<file path="src/rtl/cache_ctrl.sv">
// ---------------------------------------------------------------------------
// cache_ctrl
//
// Sequencing controller for a 2-way set-associative byte cache
// (2**IW sets x 2 ways, 2-byte lines). This block owns the tag, valid and LRU
// state and steers an external data array. That array reads combinationally
// and writes one byte on a clock edge.
//
// Policy:
//   - One CPU request is in flight at a time.
//   - A read miss fills both bytes of the line from memory.
//   - Writes go straight through to memory.
//   - A write miss does not allocate a line.
//
// Ports:
//   clk, rst     clock and synchronous active-high reset
//   cpu_*        CPU side. cpu_req is held until the cpu_done pulse. cpu_rdata
//                and cpu_hit are valid while cpu_done is high.
//   mem_*        memory side. mem_req is held until the one-cycle mem_ack.
//   da_*         external data-array way/set/byte select, write byte, write
//                enable, and combinational read byte
//   hit_cnt,
//   miss_cnt     saturating hit/miss statistics
// ---------------------------------------------------------------------------
module cache_ctrl #(
  parameter int AW = 16,
  parameter int DW = 8,
  parameter int IW = 4,
  parameter int CW = 16
) (
  input  logic          clk,
  input  logic          rst,
  // CPU interface
  input  logic          cpu_req,
  input  logic          cpu_rw_,
  input  logic [AW-1:0] cpu_addr,
  input  logic [DW-1:0] cpu_wdata,
  output logic [DW-1:0] cpu_rdata,
  output logic          cpu_done,
  output logic          cpu_hit,
  // memory interface
  output logic          mem_req,
  output logic          mem_rw_,
  output logic [AW-1:0] mem_addr,
  output logic [DW-1:0] mem_wdata,
  input  logic [DW-1:0] mem_rdata,
  input  logic          mem_ack,
  // external data array
  output logic          da_way,
  output logic [IW-1:0] da_index,
  output logic          da_word,
  output logic [DW-1:0] da_wdata,
  output logic          da_we,
  input  logic [DW-1:0] da_rdata,
  // statistics
  output logic [CW-1:0] hit_cnt,
  output logic [CW-1:0] miss_cnt
);

  localparam int TW   = AW - IW - 1;
  localparam int SETS = 1 << IW;

  localparam logic [2:0] S_IDLE   = 3'd0;
  localparam logic [2:0] S_LOOKUP = 3'd1;
  localparam logic [2:0] S_FILL0  = 3'd2;
  localparam logic [2:0] S_FILL1  = 3'd3;
  localparam logic [2:0] S_MEMWR  = 3'd4;
  localparam logic [2:0] S_DONE   = 3'd5;

  // -------------------------------------------------------------------------
  // State
  // -------------------------------------------------------------------------
  logic [2:0]            r_state;
  logic [AW-1:0]         r_addr;
  logic                  r_rw;
  logic [DW-1:0]         r_wdata;
  logic                  r_hit;      // lookup result, reported after MEMWR
  logic                  r_victim;   // way chosen for the current fill
  logic                  r_mem_req;
  logic [DW-1:0]         r_cpu_rdata;
  logic                  r_cpu_hit;
  logic [CW-1:0]         r_hit_cnt;
  logic [CW-1:0]         r_miss_cnt;
  logic [1:0][SETS-1:0]  r_valid;
  logic [SETS-1:0]       r_lru;      // way to evict next when both are valid
  logic [TW-1:0]         r_tag [0:1][0:SETS-1];

  // -------------------------------------------------------------------------
  // Address decomposition of the latched request
  // -------------------------------------------------------------------------
  logic [IW-1:0] w_idx;
  logic          w_word;
  logic [TW-1:0] w_tag;

  assign w_idx  = r_addr[IW:1];
  assign w_word = r_addr[0];
  assign w_tag  = r_addr[AW-1:IW+1];

  // Per-way tag compare
  logic [1:0] w_hit;

  generate
    for (genvar gi = 0; gi < 2; gi++) begin : g_way_cmp
      assign w_hit[gi] = r_valid[gi][w_idx] & (r_tag[gi][w_idx] == w_tag);
    end
  endgenerate

  logic w_any_hit;
  logic w_hit_way;

  assign w_any_hit = |w_hit;
  assign w_hit_way = w_hit[1];  // both ways never hit together

  // Victim selection: prefer an empty way, otherwise follow LRU
  logic w_victim;

  always_comb begin
    w_victim = r_lru[w_idx];
    if (!r_valid[0][w_idx]) begin
      w_victim = 1'b0;
    end else if (!r_valid[1][w_idx]) begin
      w_victim = 1'b1;
    end
  end

  // An ack only counts while we are actually requesting, so stray acks in
  // other states, and in the gap cycle between the two fill beats, are
  // ignored.
  logic w_ack;

  assign w_ack = r_mem_req & mem_ack;

  // -------------------------------------------------------------------------
  // Main sequencer
  // -------------------------------------------------------------------------
  always_ff @(posedge clk) begin
    if (rst) begin
      r_state     <= S_IDLE;
      r_addr      <= '0;
      r_rw        <= 1'b0;
      r_wdata     <= '0;
      r_hit       <= 1'b0;
      r_victim    <= 1'b0;
      r_mem_req   <= 1'b0;
      r_cpu_rdata <= '0;
      r_cpu_hit   <= 1'b0;
      r_hit_cnt   <= '0;
      r_miss_cnt  <= '0;
      r_valid     <= '0;
      r_lru       <= '0;
    end else begin
      case (r_state)
        S_IDLE: begin
          if (cpu_req) begin
            r_addr  <= cpu_addr;
            r_rw    <= cpu_rw_;
            r_wdata <= cpu_wdata;
            r_state <= S_LOOKUP;
          end
        end

        S_LOOKUP: begin
          r_hit    <= w_any_hit;
          r_victim <= w_victim;
          if (w_any_hit) begin
            r_lru[w_idx] <= ~w_hit_way;
            if (r_hit_cnt != {CW{1'b1}}) begin
              r_hit_cnt <= r_hit_cnt + 1'b1;
            end
          end else if (r_miss_cnt != {CW{1'b1}}) begin
            r_miss_cnt <= r_miss_cnt + 1'b1;
          end

          if (r_rw) begin
            if (w_any_hit) begin
              // da_way already points at the hit way this cycle
              r_cpu_rdata <= da_rdata;
              r_cpu_hit   <= 1'b1;
              r_state     <= S_DONE;
            end else begin
              r_mem_req <= 1'b1;
              r_state   <= S_FILL0;
            end
          end else begin
            r_mem_req <= 1'b1;
            r_state   <= S_MEMWR;
          end
        end

        S_FILL0: begin
          if (w_ack) begin
            if (!w_word) begin
              r_cpu_rdata <= mem_rdata;
            end
            r_mem_req <= 1'b0;
            r_state   <= S_FILL1;
          end
        end

        S_FILL1: begin
          if (!r_mem_req) begin
            // Request drops for one cycle after the first beat's ack
            r_mem_req <= 1'b1;
          end else if (mem_ack) begin
            if (w_word) begin
              r_cpu_rdata <= mem_rdata;
            end
            r_mem_req                <= 1'b0;
            r_valid[r_victim][w_idx] <= 1'b1;
            r_lru[w_idx]             <= ~r_victim;
            r_cpu_hit                <= 1'b0;
            r_state                  <= S_DONE;
          end
        end

        S_MEMWR: begin
          if (w_ack) begin
            r_mem_req <= 1'b0;
            r_cpu_hit <= r_hit;
            r_state   <= S_DONE;
          end
        end

        S_DONE: begin
          r_state <= S_IDLE;
        end

        default: begin
          r_state <= S_IDLE;
        end
      endcase
    end
  end

  // Tags are never reset. Validity alone decides whether a tag means
  // anything. The tag is written only on the final beat of a fill, so a fill
  // cut short by reset leaves the stored tag untouched.
  always_ff @(posedge clk) begin
    if (!rst && (r_state == S_FILL1) && w_ack) begin
      r_tag[r_victim][w_idx] <= w_tag;
    end
  end

  // -------------------------------------------------------------------------
  // Outputs
  // -------------------------------------------------------------------------
  assign cpu_rdata = r_cpu_rdata;
  assign cpu_hit   = r_cpu_hit;
  assign cpu_done  = (r_state == S_DONE);
  assign hit_cnt   = r_hit_cnt;
  assign miss_cnt  = r_miss_cnt;

  assign mem_req   = r_mem_req;
  assign mem_rw_   = (r_state != S_MEMWR);
  assign mem_wdata = r_wdata;
  assign mem_addr  = (r_state == S_MEMWR) ? r_addr
                                          : {w_tag, w_idx, (r_state == S_FILL1)};

  // Data-array steering:
  //   - LOOKUP addresses the hit way. This serves both the read-hit data and
  //     the write-hit byte update.
  //   - Fills write the victim way, one beat per ack.
  always_comb begin
    da_way   = 1'b0;
    da_index = w_idx;
    da_word  = w_word;
    da_wdata = mem_rdata;
    da_we    = 1'b0;
    case (r_state)
      S_LOOKUP: begin
        da_way   = w_hit_way;
        da_wdata = r_wdata;
        da_we    = ~r_rw & w_any_hit;
      end
      S_FILL0: begin
        da_way  = r_victim;
        da_word = 1'b0;
        da_we   = w_ack;
      end
      S_FILL1: begin
        da_way  = r_victim;
        da_word = 1'b1;
        da_we   = w_ack;
      end
      default: begin
        da_way = 1'b0;
      end
    endcase
  end

endmodule

</file>
<file path="config.mk">
export PLATFORM = asap7
export DESIGN_NAME = cache_ctrl
export DESIGN_NICKNAME = d
export VERILOG_FILES = /design/src/rtl/cache_ctrl.sv
export SDC_FILE = /design/constraint.sdc
export NUM_CORES = 1
export LEC_CHECK = 0
export BUFFER_PORTS_ARGS = -buffer_cell BUFx2_ASAP7_75t_R
export CAP_MARGIN = 10
export CORE_ASPECT_RATIO = 1.5
export CORE_MARGIN = 1
export CORE_UTILIZATION = 50
export CORNER = WC
export CTS_CLUSTER_DIAMETER = 10
export DETAILED_ROUTE_END_ITERATION = 10
export GPL_TIMING_DRIVEN = 0
export PLACE_DENSITY = 0.75
export SETUP_SLACK_MARGIN = 20.0
export SLEW_MARGIN = 20
export SYNTH_ARGS = -nofsm -noshare
export SYNTH_HDL_FRONTEND = slang
export SYNTH_SLANG_ARGS = --single-unit
</file>
<file path="constraint.sdc">
# times in ps, capacitances in fF
create_clock -name clk -period 910 [get_ports clk]
set_input_delay 45.5 -clock clk [delete_from_list [all_inputs] [get_ports clk]]
set_output_delay 45.5 -clock clk [all_outputs]
set_load 2 [all_outputs]
</file>
# After elaboration in Yosys (flattened, before gate mapping)
# Memory sizes are Yosys's and may differ from the RTL's.
# Index checks and enable logic that the tools add are counted.
totals:
  regBits: 120
  latch_bits: 0
  ram_bits: 352
  romBits: 0
  in_bits: 45
  output_inout_bits: 83
  memories: 1
op_classes:
  add_sub_neg: 2
  n_mul: 0
  div_mod_pow: 0
  magnitude_cmp: 6
  eq_ne: 21
  shift: 0
  muxes: 61
  bitwise_logic: 10
  n_reduce_logical: 23
memory_table:
  columns: ["memory", "depth", "width", "read_ports", "rd_ports_with_merged_regs", "wr", "line_no", "text"]
  rows:
  - ["r_tag", 2, 176, 2, 0, 1, "86", "logic [TW-1:0] r_tag [0:1][0:SETS-1];"]
ops:
  columns: ["cell", "count"]
  rows:
  - ["176-bit 2-to-1 mux", 1]
  - ["11-bit binary-select mux with 4-bit select", 2]
  - ["16-bit 2-to-1 mux", 4]
  - ["8-bit 2-to-1 mux", 8]
  - ["11-bit 2-to-1 mux", 5]
  - ["11-bit demux with 4-bit select", 1]
  - ["16-bit by 1-bit adder with 16-bit output (second input constant)", 2]
  - ["16-bit bitwise mux", 2]
  - ["16-bit inequality test (second input constant)", 2]
  - ["32-bit OR", 1]
  - ["16-bit one-hot mux with 2 select lines", 1]
  - ["8-bit one-hot mux with 3 select lines", 1]
  - ["11-bit == test", 2]
  - ["3-bit 2-to-1 mux", 7]
  - ["1-bit 2-to-1 mux", 18]
  - ["2-bit inequality test (second input constant)", 9]
  - ["16-bit demux with 1-bit select", 1]
  - ["3-bit one-hot mux with 5 select lines", 1]
  - ["1-bit binary-select mux with 4-bit select", 3]
  - ["3-bit AND reduction", 4]
  - ["3-bit nonzero test", 3]
  - ["8-bit AND reduction", 1]
  - ["3-bit by 2-bit == test with 1-bit output (second input constant)", 2]
  - ["3-bit == test (second input constant)", 2]
  - ["other kinds (24)", 40]

# Longest topological paths before layout
# Gate-level depths: netlist of run 1.
logic_depth:
  ltp_word: 10
  depth_mapped: 16
  ltp_nobuf: 10

# Least setup slack after synthesis of run 1
# Ideal clock, no wire load.
synth_timing:
  kind: "register to register"
  start: "reg r_hit_cnt[0] (netlist: hit_cnt[0])"
  end: "reg r_hit_cnt[13] (netlist: hit_cnt[13])"
  setup_ps: 29.2
  t_arrival_ps: 664.4
  t_required_ps: 880.8
  setup_slack_ps: 216.5
  path_stages_with_launch: 13
  n_path_buf: 2
  path_cell_list: "DFFHQNx1 -> OR4x1 -> OR2x2 -> OR3x1 -> OR3x1 -> OR3x1 -> OR3x1 -> OR4x1 -> OA211x2 -> BUFx6f -> BUFx12f -> NAND2x1 -> AND3x2"
synth_between:
  elab_chain_len: 2
  elab_cells_between_ends: 3
  classes_between: "1 x add/sub; 1 x eq/ne; 1 x reduce/logical"
synth_rtl:
  columns: ["item", "line_no", "text"]
  rows:
  - ["from (decl)", "82", "logic [CW-1:0] r_hit_cnt;"]
  - ["from (signal assigned)", "168", "r_hit_cnt <= r_hit_cnt + 1'b1;"]
  - ["parallel branches: the longest is 2 deep, another holds 16-bit by 1-bit adder with 16-bit output", null, null]
# Parallel ways; which one is timed is not known.
# A chain may end at the register's enable or synchronous reset.

# Final worst setup path of run 1
layout_timing:
  start: "reg r_addr[1]"
  end: "out da_we"
layout_between:
  elab_chain_len: 9
  elab_cells_between_ends: 18
  classes_between: "2 x eq/ne; 11 x mux; 4 x bitwise; 1 x reduce/logical"
layout_rtl:
  columns: ["item", "line_no", "text"]
  rows:
  - ["from (decl)", "74", "logic [AW-1:0] r_addr;"]
  - ["from (signal assigned)", "155", "r_addr <= cpu_addr;"]
  - ["4-bit inverter with 5-bit output (implied by the code)", "104", "assign w_hit[gi] = r_valid[gi][w_idx] & (r_tag[gi][w_idx] == w_tag);"]
  - ["11-bit binary-select mux with 4-bit select", "104", null]
  - ["11-bit 2-to-1 mux (implied by the code) (2 in series)", "104", null]
  - ["11-bit == test", "104", null]
  - ["1-bit bitwise AND", "104", null]
  - ["2-bit OR reduction (*)", "111", "assign w_any_hit = |w_hit;"]
  - ["1-bit bitwise AND (*)", "273", "da_we = ~r_rw & w_any_hit;"]
  - ["1-bit one-hot mux with 2 select lines (*)", "269", "case (r_state)"]
  - ["to (decl)", "53", "output logic da_we,"]
# Mark *: on every way between the ends. The rest lies on a longest branch, timed or not. The select of a mux whose other input is x is not followed.

==> results.yml, run 1 <==
layout:
  syn_to_final_growth_pct: 9.99
  layout.nets: 3107
  final_design_area_no_fill_um2: 390
  post_route_cells_drive_above_1_share_pct: 41.2
  layout.filler_cells: 3499
  area_taken_by_multi_input_logic_gates_um2: 182
  regArea_um2: 138
  antenna_cells: 0
place:
  finalWeightedCongestion: 0.683
  place_hpwl_mm: 8.44
  place.port_buffers: 127
  postPlaceCellArea_um2: 370
die:
  number_of_top_level_pins: 128
  die_area_um2: 821
  rows: 120
  core_um2: 702
  die_y_um: 34.6
  die_w_um: 23.7
  floorplan.initialDensity_pct: 50.5
synthesis:
  simple_gate_share_of_the_synthesized_area_pct: 26.0
  synthMostInstantiatedCell: "NAND2x1_ASAP7_75t_R"
  yosysUniqueCellTypes: 42
  synth-seq-area-share_pct: 38.9
  yosys.area_share.xor_xnor_pct: 0.0905
  synth-warning-count: 1
  dominant_combinational_cell_family_by_area_after_synthesis: "simple AND/OR/NAND/NOR gates"
  dominantRegCellSynth: "DFFHQNx1_ASAP7_75t_R"
  postSynthAreaPerCell_um2: 0.125
  synth_top_cell_area_share_pct: 38.9
  postSynthRegisterBits: 472
  netlist_top_cells_area: "DFFHQNx1_ASAP7_75t_R 39%, NAND2x1_ASAP7_75t_R 16%, OA21x2_ASAP7_75t_R 11%, OA211x2_ASAP7_75t_R 7.0%, BUFx2_ASAP7_75t_R 5.2%"
  synthesis.instances: 2838
  synth_adder_area_share_pct: 0
  post-synth-top-area-cell: "DFFHQNx1_ASAP7_75t_R"
  ys_top_cells_by_count: "645 x NAND2x1_ASAP7_75t_R, 472 x DFFHQNx1_ASAP7_75t_R, 384 x OA21x2_ASAP7_75t_R"
  async_flop_share_pct: 0
  synth_nets: 2883
  share_of_the_synthesized_area_in_compound_gates_ao_oa_aoi_oai_pct: 25.1
  netlist_area_um2: 354
power:
  total_leakage_power_nw: 5440
  vdd.ir_drop.worst_uv: 2220
  pwr_density_cell_nw_per_um2: 4190
timing:
  max_clock_freq_ghz: 1.15
  setup_viol: 0
  worst-slew-pin-transition_ps: 149
  period_needed_ps: 867
  min_period_over_period_pct: 95.3
  timing.max_slew.rel_slack_pct: 53.5
  timing_hold_violations_final: 0
  drv_slew: 0
  clock_tree_skew_after_final_layout_ps: 18.6
  rsz0062_at_grt: "false"
  setup_total_negative_slack_ps: 0
  holdWs_ps: 0.943
grt:
  grt_pass1_vias: 25100
  grt_max_degree: 30
  grt_first_pass_wirelength_mm: 15.8
  grt.overflow.total: 0
  overall_fraction_of_global_route_tracks_in_use_pct: 16.1
route:
  via_per_inst: 8.57
  drc: 0
  drt_first_iter_violations: 728
  drt_wl_total_mm: 11.4
  via_count_of_the_routed_design: 28500
  final_antenna_net_count: 0
  route.detailed.wl_per_inst_um: 3.43
  firstDrtPassIters: 6
clock_tree:
  root_buffer_master: "BUFx8_ASAP7_75t_R"
  clk_pin_slew_worst_paths_ps: 31
  clock_sinks: 472
  cts_tree: "built"
  numCtsBuffers: 25
  clock_path_buffers: 3
  worstSkewPairLatency_ps: 148
  cts.htree.levels: 1
min_path:
  hold_class: "primary input to register"
  worst_hold_path.endpoint: "mem_wdata[2]$_SDFFE_PP0P_"
  worstHoldPathCells: 4
  hold_start: "cpu_wdata[2]"
setup_path:
  cp.arrival_ps: 822
  crit_fanout: 10
  r2r_end: "cpu_rdata[2]$_SDFFE_PP0P_"
  critPathCaptureType: "primary output"
  worst-r2r-cell-count: 13
  critPathLaunchType: "register"
  worst_setup_slack_for_register_to_register_paths_ps: 88
  worstPathRequired_ps: 865
  worst_r2r_startpoint: "r_addr[1]$_SDFFE_PP0P_"
  setup.worst_path.class: "register to primary output"
outcome:
  outcome: "completed"
job:
  max-cap-violations: 0
[flip-flops by register name, summed over array words and instances, names as in the netlist, 3 cells and up]
register	flops
r_addr	16
mem_wdata	8
miss_cnt	16
r_lru	16
r_valid	32
hit_cnt	16
r_state	3
r_tag	352
cpu_rdata	8
[layer usage]
layer / wire length, µm / part of all wire, % / vias to the layer above / track usage (%)
M5: 961 / 8.4 / 16 / 8.52
M7: 21 / 0.18 / - / 0.263
M1: - / - / 9933 / -
M3: 5800 / 51 / 2667 / 35.3
M4: 1320 / 12 / 454 / 3.52
M2: 3280 / 29 / 15400 / 30.5
M6: 13 / 0.11 / 4 / 0.0378
[per-stage QoR]
stage | std cells | total power, W | util, % | setup slack [ps]
after floorplan | 2838 | 0.00107 | - | 216
after global placement | 3205 | 0.00124 | 52.8 | 18.2
after detailed placement | 3205 | 0.00125 | 52.8 | 14.8
after CTS | 3298 | 0.00159 | 55.1 | 22.4
after global routing | 3321 | 0.00165 | 55.5 | 40.7
final | 3321 | 0.00163 | 55.5 | 42.7
[timing repair]
item                                    in CTS  in global routing
hold endpoints to repair                    37                 17
hold buffers                                44                 17
cloned                                       0                  1
setup buffers                                3                  6
gates resized for setup                     35                 43
pin swaps                                    2                  9
endpoints found under the setup margin      12                  1
[logic make-up (layout without fill, tap and decap cells)]
kind of cell / Yosys count / in the layout
xor gates and xnor gates: 2 / 2
AOI/OAI and AO/OA: 812 / 812
buffers and inverters: 541 / 784
DFF: 472 / 472
and+or+nand+nor: 1011 / 1011
[cells in the final DEF (no fill, tap or decap), types with 9 or more instances in the layout]
cell	Yosys	routed
AND2x2_ASAP7_75t_R	51	51
AND3x1_ASAP7_75t_R	62	60
AND5x1_ASAP7_75t_R	14	14
AO21x1_ASAP7_75t_R	84	84
AO32x1_ASAP7_75t_R	19	19
AO33x2_ASAP7_75t_R	16	16
AOI21x1_ASAP7_75t_R	16	16
BUFx12f_ASAP7_75t_R	5	9
BUFx16f_ASAP7_75t_R	0	22
BUFx2_ASAP7_75t_R	252	415
BUFx3_ASAP7_75t_R	30	44
BUFx4f_ASAP7_75t_R	4	15
BUFx6f_ASAP7_75t_R	13	20
DFFHQNx1_ASAP7_75t_R	472	471
INVx1_ASAP7_75t_R	236	234
NAND2x1_ASAP7_75t_R	645	643
NAND3x1_ASAP7_75t_R	18	18
NOR2x1_ASAP7_75t_R	34	33
NOR3x1_ASAP7_75t_R	14	14
OA211x2_ASAP7_75t_R	212	212
OA21x2_ASAP7_75t_R	384	384
OAI21x1_ASAP7_75t_R	48	48
OR2x2_ASAP7_75t_R	19	19
OR3x1_ASAP7_75t_R	98	98
OR4x1_ASAP7_75t_R	28	28
OR5x1_ASAP7_75t_R	10	10
[worst max path at each step]
stage,from,endpoint,slack (ps),cells past startpoint
2_1_floorplan,hit_cnt[0]$_SDFFE_PP0P_,hit_cnt[13]$_SDFFE_PP0P_,216,12
3_3_place_gp,r_addr[1]$_SDFFE_PP0P_,hit_cnt[12]$_SDFFE_PP0P_,18,13
3_5_place_dp,r_addr[1]$_SDFFE_PP0P_,hit_cnt[13]$_SDFFE_PP0P_,15,13
4_1_cts,r_addr[4]$_SDFFE_PP0P_,da_we,22,13
5_1_grt,r_addr[2]$_SDFFE_PP0P_,da_we,41,13
6_report,r_addr[1]$_SDFFE_PP0P_,da_we,43,11
[power by group]
part / switching (W) / total [W] / leakage, nW / internal [W]
Combinational: 0.000443 / 0.000745 / 3840 / 0.000298
Sequential: 0.0000169 / 0.000533 / 1380 / 0.000515
Clock: 0.000189 / 0.000356 / 221 / 0.000167
[layout make-up]
| type | instances | area share, % |
|---|---|---|
| plain buffers | 303 | 6.75 |
| clock buffers | 29 | 2.16 |
| clock inverters | 17 | 0.849 |
| inverters | 237 | 2.69 |
| multi-input cells | 1825 | 46.7 |
| flip-flops and latches | 472 | 35.3 |
| well taps | 240 | 1.80 |
| repair buffers | 198 | 3.76 |
[critical path, stage by stage, from the launching register on]
cell,delay [ps]
DFFHQNx2_ASAP7_75t_R,117
BUFx6f_ASAP7_75t_R,43
BUFx2_ASAP7_75t_R,55
BUFx3_ASAP7_75t_R,63
OR3x1_ASAP7_75t_R,70
NAND3x1_ASAP7_75t_R,34
AND4x1_ASAP7_75t_R,48
AND5x1_ASAP7_75t_R,71
AND3x2_ASAP7_75t_R,60
OR2x2_ASAP7_75t_R,39
AO32x1_ASAP7_75t_R,41
BUFx6f_ASAP7_75t_R,28
(Power assumes the default switching activity.)
==> inputs of run 2 (changes only) <==
--- a/config.mk
+++ b/config.mk
@@ -7,7 +7,6 @@
 export LEC_CHECK = 0
 export BUFFER_PORTS_ARGS = -buffer_cell BUFx2_ASAP7_75t_R
 export CAP_MARGIN = 10
-export CORE_ASPECT_RATIO = 1.5
 export CORE_MARGIN = 1
 export CORE_UTILIZATION = 50
 export CORNER = WC
@@ -15,6 +14,7 @@
 export DETAILED_ROUTE_END_ITERATION = 10
 export GPL_TIMING_DRIVEN = 0
 export PLACE_DENSITY = 0.75
+export RECOVER_POWER = 100
 export SETUP_SLACK_MARGIN = 20.0
 export SLEW_MARGIN = 20
 export SYNTH_ARGS = -nofsm -noshare
==> results.yml, run 2 (synthesized netlist as in run 1, its figures left out) <==
die:
  die_w_um: 28.6
  die_area_um2: 819
  core_um2: 703
  number_of_top_level_pins: 128
  die_y_um: 28.6
  rows: 98
  floorplan.initialDensity_pct: 50.4
route:
  m3WireLength_mm: 5.03
  firstDrtPassIters: 4
  via_count_of_the_routed_design: 28600
  drt_first_iter_violations: 697
  final_antenna_net_count: 0
  drt-m2-wl_mm: 3.51
  route.detailed.wl_per_inst_um: 3.28
  via_per_inst: 8.60
  wl_m4_mm: 1.90
  drt_wl_total_mm: 10.9
  drc: 0
setup_path:
  critical_path.cell_chain: "INVx2, BUFx6f, BUFx2, OA211x2, OR3x1, AO21x1, AND2x2, AND5x1, AND3x4, OR2x6, AO32x1, BUFx2, BUFx3"
  setup.worst_path.class: "register to primary output"
  worst_r2r_startpoint: "r_addr[3]$_SDFFE_PP0P_"
  worstPathRequired_ps: 865
  critPathCaptureType: "primary output"
  crit_fanout: 11
  cp_delay_by_family_top: "simple AND/OR/NAND/NOR gates"
  crit_top_cell: "BUFx2_ASAP7_75t_R"
  worst-r2r-cell-count: 14
  worst_setup_slack_for_register_to_register_paths_ps: 36
  critPathLaunchType: "register"
  path_buf_inv: 5
  critPathSlowestCell: "DFFHQNx1_ASAP7_75t_R"
  cp.arrival_ps: 848
  worst_path_largest_cell_delay_ps: 104
  r2r_end: "hit_cnt[10]$_SDFFE_PP0P_"
layout:
  layout_common_cells: "641 x NAND2x1_ASAP7_75t_R, 471 x DFFHQNx1_ASAP7_75t_R, 426 x BUFx2_ASAP7_75t_R"
  largest_reg_flops: 352
  layout.nets: 3100
  syn_to_final_growth_pct: 10.1
  post_route_cells_drive_above_1_share_pct: 41.1
  final_design_area_no_fill_um2: 390
  antenna_cells: 0
  layout_commonest_cell: "NAND2x1_ASAP7_75t_R"
  layout.filler_cells: 3502
  biggestRegsByFlops: "r_tag (352), r_valid (32)"
  post_layout_nonfiller_instances: 3320
  top_register: "r_tag"
  finalCoreUtilization_pct: 55.5
clock_tree:
  worstSkewPairLatency_ps: 148
  clk_pin_slew_worst_paths_ps: 25
  clock_path_buffers: 3
  root_buffer_master: "BUFx8_ASAP7_75t_R"
  cts.htree.levels: 1
  cts_tree: "built"
  numCtsBuffers: 27
  clock_sinks: 472
power:
  vdd.ir_drop.worst_uv: 2180
  total_leakage_power_nw: 5450
  pwr_density_cell_nw_per_um2: 4270
grt:
  grt_pass1_vias: 24600
  grt.overflow.total: 0
  grt_max_degree: 24
  overall_fraction_of_global_route_tracks_in_use_pct: 15.2
  grt_first_pass_wirelength_mm: 15.2
job:
  max-cap-violations: 0
timing:
  timing.max_slew.rel_slack_pct: 51.9
  clock_tree_skew_after_final_layout_ps: 18.5
  rsz0062_at_grt: "false"
  max_clock_freq_ghz: 1.12
  timing_hold_violations_final: 0
  worst-slew-pin-transition_ps: 154
  setup_total_negative_slack_ps: 0
  setup_viol: 0
  period_needed_ps: 893
  drv_slew: 0
  min_period_over_period_pct: 98.2
  final.setup.worst_slack_ps: 16.7
min_path:
  hold_start: "cpu_wdata[2]"
  worst_hold_path.endpoint: "mem_wdata[2]$_SDFFE_PP0P_"
  hold_class: "primary input to register"
  worstHoldPathCells: 4
outcome:
  outcome: "completed"
place:
  cell_total_after_placement: 3211
  place_hpwl_mm: 7.88
  preCtsSetupSlack_ps: 25.0
  place.port_buffers: 127
  postPlaceCellArea_um2: 371
  finalWeightedCongestion: 0.669
## run 2: cell count changes in the layout (fill, tap and decap cells not counted), moves of 2 or more
| cell | previous run | this run |
|---|---|---|
| BUFx16f_ASAP7_75t_R | 22 | 24 |
| BUFx3_ASAP7_75t_R | 44 | 18 |
| NAND2x1_ASAP7_75t_R | 643 | 641 |
| BUFx4_ASAP7_75t_R | 0 | 2 |
| BUFx24_ASAP7_75t_R | 1 | 4 |
| INVx6_ASAP7_75t_R | 3 | 0 |
| CKINVDCx6p67_ASAP7_75t_R | 2 | 0 |
| BUFx10_ASAP7_75t_R | 1 | 4 |
| NAND2x2_ASAP7_75t_R | 2 | 4 |
| BUFx6f_ASAP7_75t_R | 20 | 17 |
| BUFx4f_ASAP7_75t_R | 15 | 27 |
| BUFx2_ASAP7_75t_R | 415 | 426 |
## run 2: worst min-delay path, cell delays in order
cell and delay (ps):
BUFx2_ASAP7_75t_R 23, BUFx2_ASAP7_75t_R 26, OA211x2_ASAP7_75t_R 46, BUFx2_ASAP7_75t_R 29
## run 2: what timing repair did
| item | CTS | global route |
|---|---|---|
| hold buffers | 36 | 3 |
| setup endpoints to repair | 3 | 1 |
| hold endpoints to repair | 37 | 3 |
| pin swaps | 1 | 11 |
| gates resized for setup | 41 | 46 |
| setup buffers | 2 | 14 |
| cloned | 0 | 6 |
## run 2: stage by stage
stage | hold slack [ps] | total power, W
floorplan | 74.0 | 0.00107
global placement | 77.8 | 0.00124
detailed placement | 78.6 | 0.00124
CTS | 1.12 | 0.00162
global route | 0.713 | 0.00168
finish | 5.37 | 0.00166
## run 2: final cells by class
class / count / area [µm²] / area share (%)
Buffer: 304 / 25.7 / 6.60
Clock buffer: 42 / 11.5 / 2.95
Clock inverter: 6 / 0.773 / 0.198
Inverter: 237 / 10.5 / 2.68
Multi-Input combinational cell: 1825 / 182 / 46.8
Sequential cell: 472 / 138 / 35.3
Tap cell: 246 / 7.17 / 1.84
Timing Repair Buffer: 188 / 14.3 / 3.68
## run 2: worst max-delay path by stage
| stage | end | cells after the start | startpoint |
|---|---|---|---|
| 5_1_grt | da_we | 13 | r_addr[4]$_SDFFE_PP0P_ |
| 3_5_place_dp | cpu_rdata[4]$_SDFFE_PP0P_ | 12 | r_addr[1]$_SDFFE_PP0P_ |
| 6_report | da_we | 13 | r_addr[4]$_SDFFE_PP0P_ |
| 4_1_cts | da_we | 12 | r_addr[1]$_SDFFE_PP0P_ |
| 3_3_place_gp | cpu_rdata[4]$_SDFFE_PP0P_ | 12 | r_addr[1]$_SDFFE_PP0P_ |
| 2_1_floorplan | hit_cnt[13]$_SDFFE_PP0P_ | 12 | hit_cnt[0]$_SDFFE_PP0P_ |
## run 2: power by group
part / switching, W / internal, W / total [W]
combinational: 0.000436 / 0.000301 / 0.000741
clock: 0.000176 / 0.000213 / 0.000389
sequential: 0.0000172 / 0.000515 / 0.000534
total: 0.000629 / 0.00103 / 0.00166
## run 2: per-layer routing
layer	GRT usage, %	part of all wire [%]
M7	0.176	0.14
M6	0	0.092
M5	3.81	4.0
M4	5.66	17
M3	29.9	46
M2	34.9	32
==> inputs of run 3 (changes only) <==
--- a/config.mk
+++ b/config.mk
@@ -7,14 +7,13 @@
 export LEC_CHECK = 0
 export BUFFER_PORTS_ARGS = -buffer_cell BUFx2_ASAP7_75t_R
 export CAP_MARGIN = 10
-export CORE_MARGIN = 1
+export CORE_MARGIN = 2.5
 export CORE_UTILIZATION = 50
 export CORNER = WC
 export CTS_CLUSTER_DIAMETER = 10
 export DETAILED_ROUTE_END_ITERATION = 10
 export GPL_TIMING_DRIVEN = 0
 export PLACE_DENSITY = 0.75
-export RECOVER_POWER = 100
 export SETUP_SLACK_MARGIN = 20.0
 export SLEW_MARGIN = 20
 export SYNTH_ARGS = -nofsm -noshare
==> results.yml, run 3 (synthesized netlist as in run 1, its figures left out) <==
outcome:
  outcome: "completed"
layout:
  syn_to_final_growth_pct: 9.78
  layout.filler_cells: 3534
  top_register: "r_tag"
  antenna_cells: 0
  biggestRegsByFlops: "r_tag (352), r_valid (32)"
  layout.nets: 3102
  post_layout_nonfiller_instances: 3321
  layout_common_cells: "643 x NAND2x1_ASAP7_75t_R, 471 x DFFHQNx1_ASAP7_75t_R, 417 x BUFx2_ASAP7_75t_R"
  finalCoreUtilization_pct: 55.9
  layout_commonest_cell: "NAND2x1_ASAP7_75t_R"
  largest_reg_flops: 352
  post_route_cells_drive_above_1_share_pct: 41.1
setup_path:
  worst_path_largest_cell_delay_ps: 103
  setup.worst_path.class: "register to primary output"
  cp.arrival_ps: 852
  critPathLaunchType: "register"
  worst-r2r-cell-count: 13
  r2r_end: "cpu_rdata[3]$_SDFFE_PP0P_"
  critPathCaptureType: "primary output"
  crit_top_cell: "BUFx2_ASAP7_75t_R"
  critical_path.cell_chain: "INVx1, BUFx3, AND2x2, BUFx2, OA211x2, OR4x1, AO211x2, AND4x1, AND3x4, OR2x2, AO32x1, BUFx2, BUFx2"
  worstPathRequired_ps: 865
  path_buf_inv: 5
  critPathSlowestCell: "DFFHQNx1_ASAP7_75t_R"
  crit_fanout: 10
  cp_delay_by_family_top: "simple AND/OR/NAND/NOR gates"
  worst_r2r_startpoint: "r_addr[4]$_SDFFE_PP0P_"
  worst_setup_slack_for_register_to_register_paths_ps: 114
die:
  die_y_um: 31.6
  core_um2: 696
  number_of_top_level_pins: 128
  die_w_um: 31.6
  floorplan.initialDensity_pct: 50.9
  rows: 97
  die_area_um2: 1000
grt:
  groute.layer.m3.usage_pct: 25.2
  use_m2_pct: 28.0
  grt_max_degree: 26
  most_used_routing_layer_in_global_routing: "M2"
  grt_first_pass_wirelength_mm: 15.5
  grt_pass1_vias: 24600
  overall_fraction_of_global_route_tracks_in_use_pct: 12.7
  grt.overflow.total: 0
  grt_use_m4_pct: 5.06
route:
  firstDrtPassIters: 5
  drt_first_iter_violations: 687
  via_count_of_the_routed_design: 28300
  drt_wl_total_mm: 11.1
  final_antenna_net_count: 0
  drc: 0
  via_per_inst: 8.52
  route.detailed.wl_per_inst_um: 3.34
timing:
  drv_slew: 0
  min_period_over_period_pct: 98.6
  clock_tree_skew_after_final_layout_ps: 16.4
  holdWs_ps: 4.29
  timing_hold_violations_final: 0
  timing.max_slew.rel_slack_pct: 50.9
  rsz0062_at_grt: "true"
  setup_total_negative_slack_ps: 0
  period_needed_ps: 898
  setup_viol: 0
  max_clock_freq_ghz: 1.11
  worst-slew-pin-transition_ps: 157
place:
  place_hpwl_mm: 8.15
  place.port_buffers: 127
  finalWeightedCongestion: 0.655
  cell_total_after_placement: 3208
job:
  max-cap-violations: 0
clock_tree:
  clk_pin_slew_worst_paths_ps: 26
  cts_tree: "built"
  clock_path_buffers: 3
  root_buffer_master: "BUFx8_ASAP7_75t_R"
  numCtsBuffers: 27
  clock_sinks: 472
  worstSkewPairLatency_ps: 148
  cts.htree.levels: 1
min_path:
  hold_class: "primary input to register"
  hold_start: "cpu_addr[11]"
  worst_hold_path.endpoint: "r_addr[11]$_SDFFE_PP0P_"
  worstHoldPathCells: 4
power:
  pwr_density_cell_nw_per_um2: 4190
  p_comb_share_pct: 44.6
  intPower_w: 0.000993
  clockPowerShare_pct: 22.7
  vdd.ir_drop.worst_uv: 1920
  p_switching_w: 0.000632
  switching_share_pct: 38.8
  share_seq_of_total_power_pct: 32.7
  total_leakage_power_nw: 5420
run 3: final cells by class:
type	instances	area (µm²)	share of cell area [%]
multi-input combinational	1825	182	46.8
sequential	472	138	35.4
inverter	237	10.5	2.69
clock inverter	14	2.26	0.581
buffer	304	25.7	6.60
tap	243	7.09	1.82
timing repair buffer	190	13.9	3.57
clock buffer	36	9.81	2.52
run 3: worst max path at each step:
stage | end | from | cells past startpoint
2_1_floorplan | hit_cnt[13]$_SDFFE_PP0P_ | hit_cnt[0]$_SDFFE_PP0P_ | 12
3_3_place_gp | cpu_rdata[4]$_SDFFE_PP0P_ | r_addr[1]$_SDFFE_PP0P_ | 12
3_5_place_dp | cpu_rdata[4]$_SDFFE_PP0P_ | r_addr[1]$_SDFFE_PP0P_ | 12
4_1_cts | da_we | r_addr[2]$_SDFFE_PP0P_ | 14
5_1_grt | da_we | r_addr[2]$_SDFFE_PP0P_ | 14
6_report | da_we | r_addr[4]$_SDFFE_PP0P_ | 13
run 3: per-stage QoR:
step / area (µm²) / total power [W] / worst slack [ps]
after floorplan: 354 / 0.00107 / 216
after global routing: 389 / 0.00165 / 11.0
after global placement: 371 / 0.00124 / 39.6
after detailed placement: 371 / 0.00124 / 37.1
after CTS: 388 / 0.00160 / 25.0
final: 389 / 0.00163 / 12.5
run 3: power by group through the flow:
| stage | registers [W] | logic (W) | clock network (W) |
|---|---|---|---|
| after detailed placement | 0.000550 | 0.000690 | 0 |
| after floorplan | 0.000546 | 0.000527 | 0 |
| final | 0.000534 | 0.000727 | 0.000370 |
| after CTS | 0.000534 | 0.000702 | 0.000367 |
| after global routing | 0.000534 | 0.000735 | 0.000381 |
| after global placement | 0.000550 | 0.000686 | 0 |
run 3: layer usage:
layer / routed length [µm] / share of wire [%]
M7: 19 / 0.17
M6: 35 / 0.32
M5: 533 / 4.8
M4: 1840 / 17
M3: 5130 / 46
M2: 3540 / 32
run 3: what timing repair did:
item,CTS,global route
endpoints found under the setup margin,2,1
pin swaps,2,1
setup buffers,3,0
hold buffers,56,4
resized for setup,37,20
endpoints found under the hold margin,37,4
run 3: tightest hold or removal path, stage by stage:
cell	delay (ps)
BUFx2_ASAP7_75t_R	23
BUFx2_ASAP7_75t_R	28
OA211x2_ASAP7_75t_R	47
BUFx2_ASAP7_75t_R	29
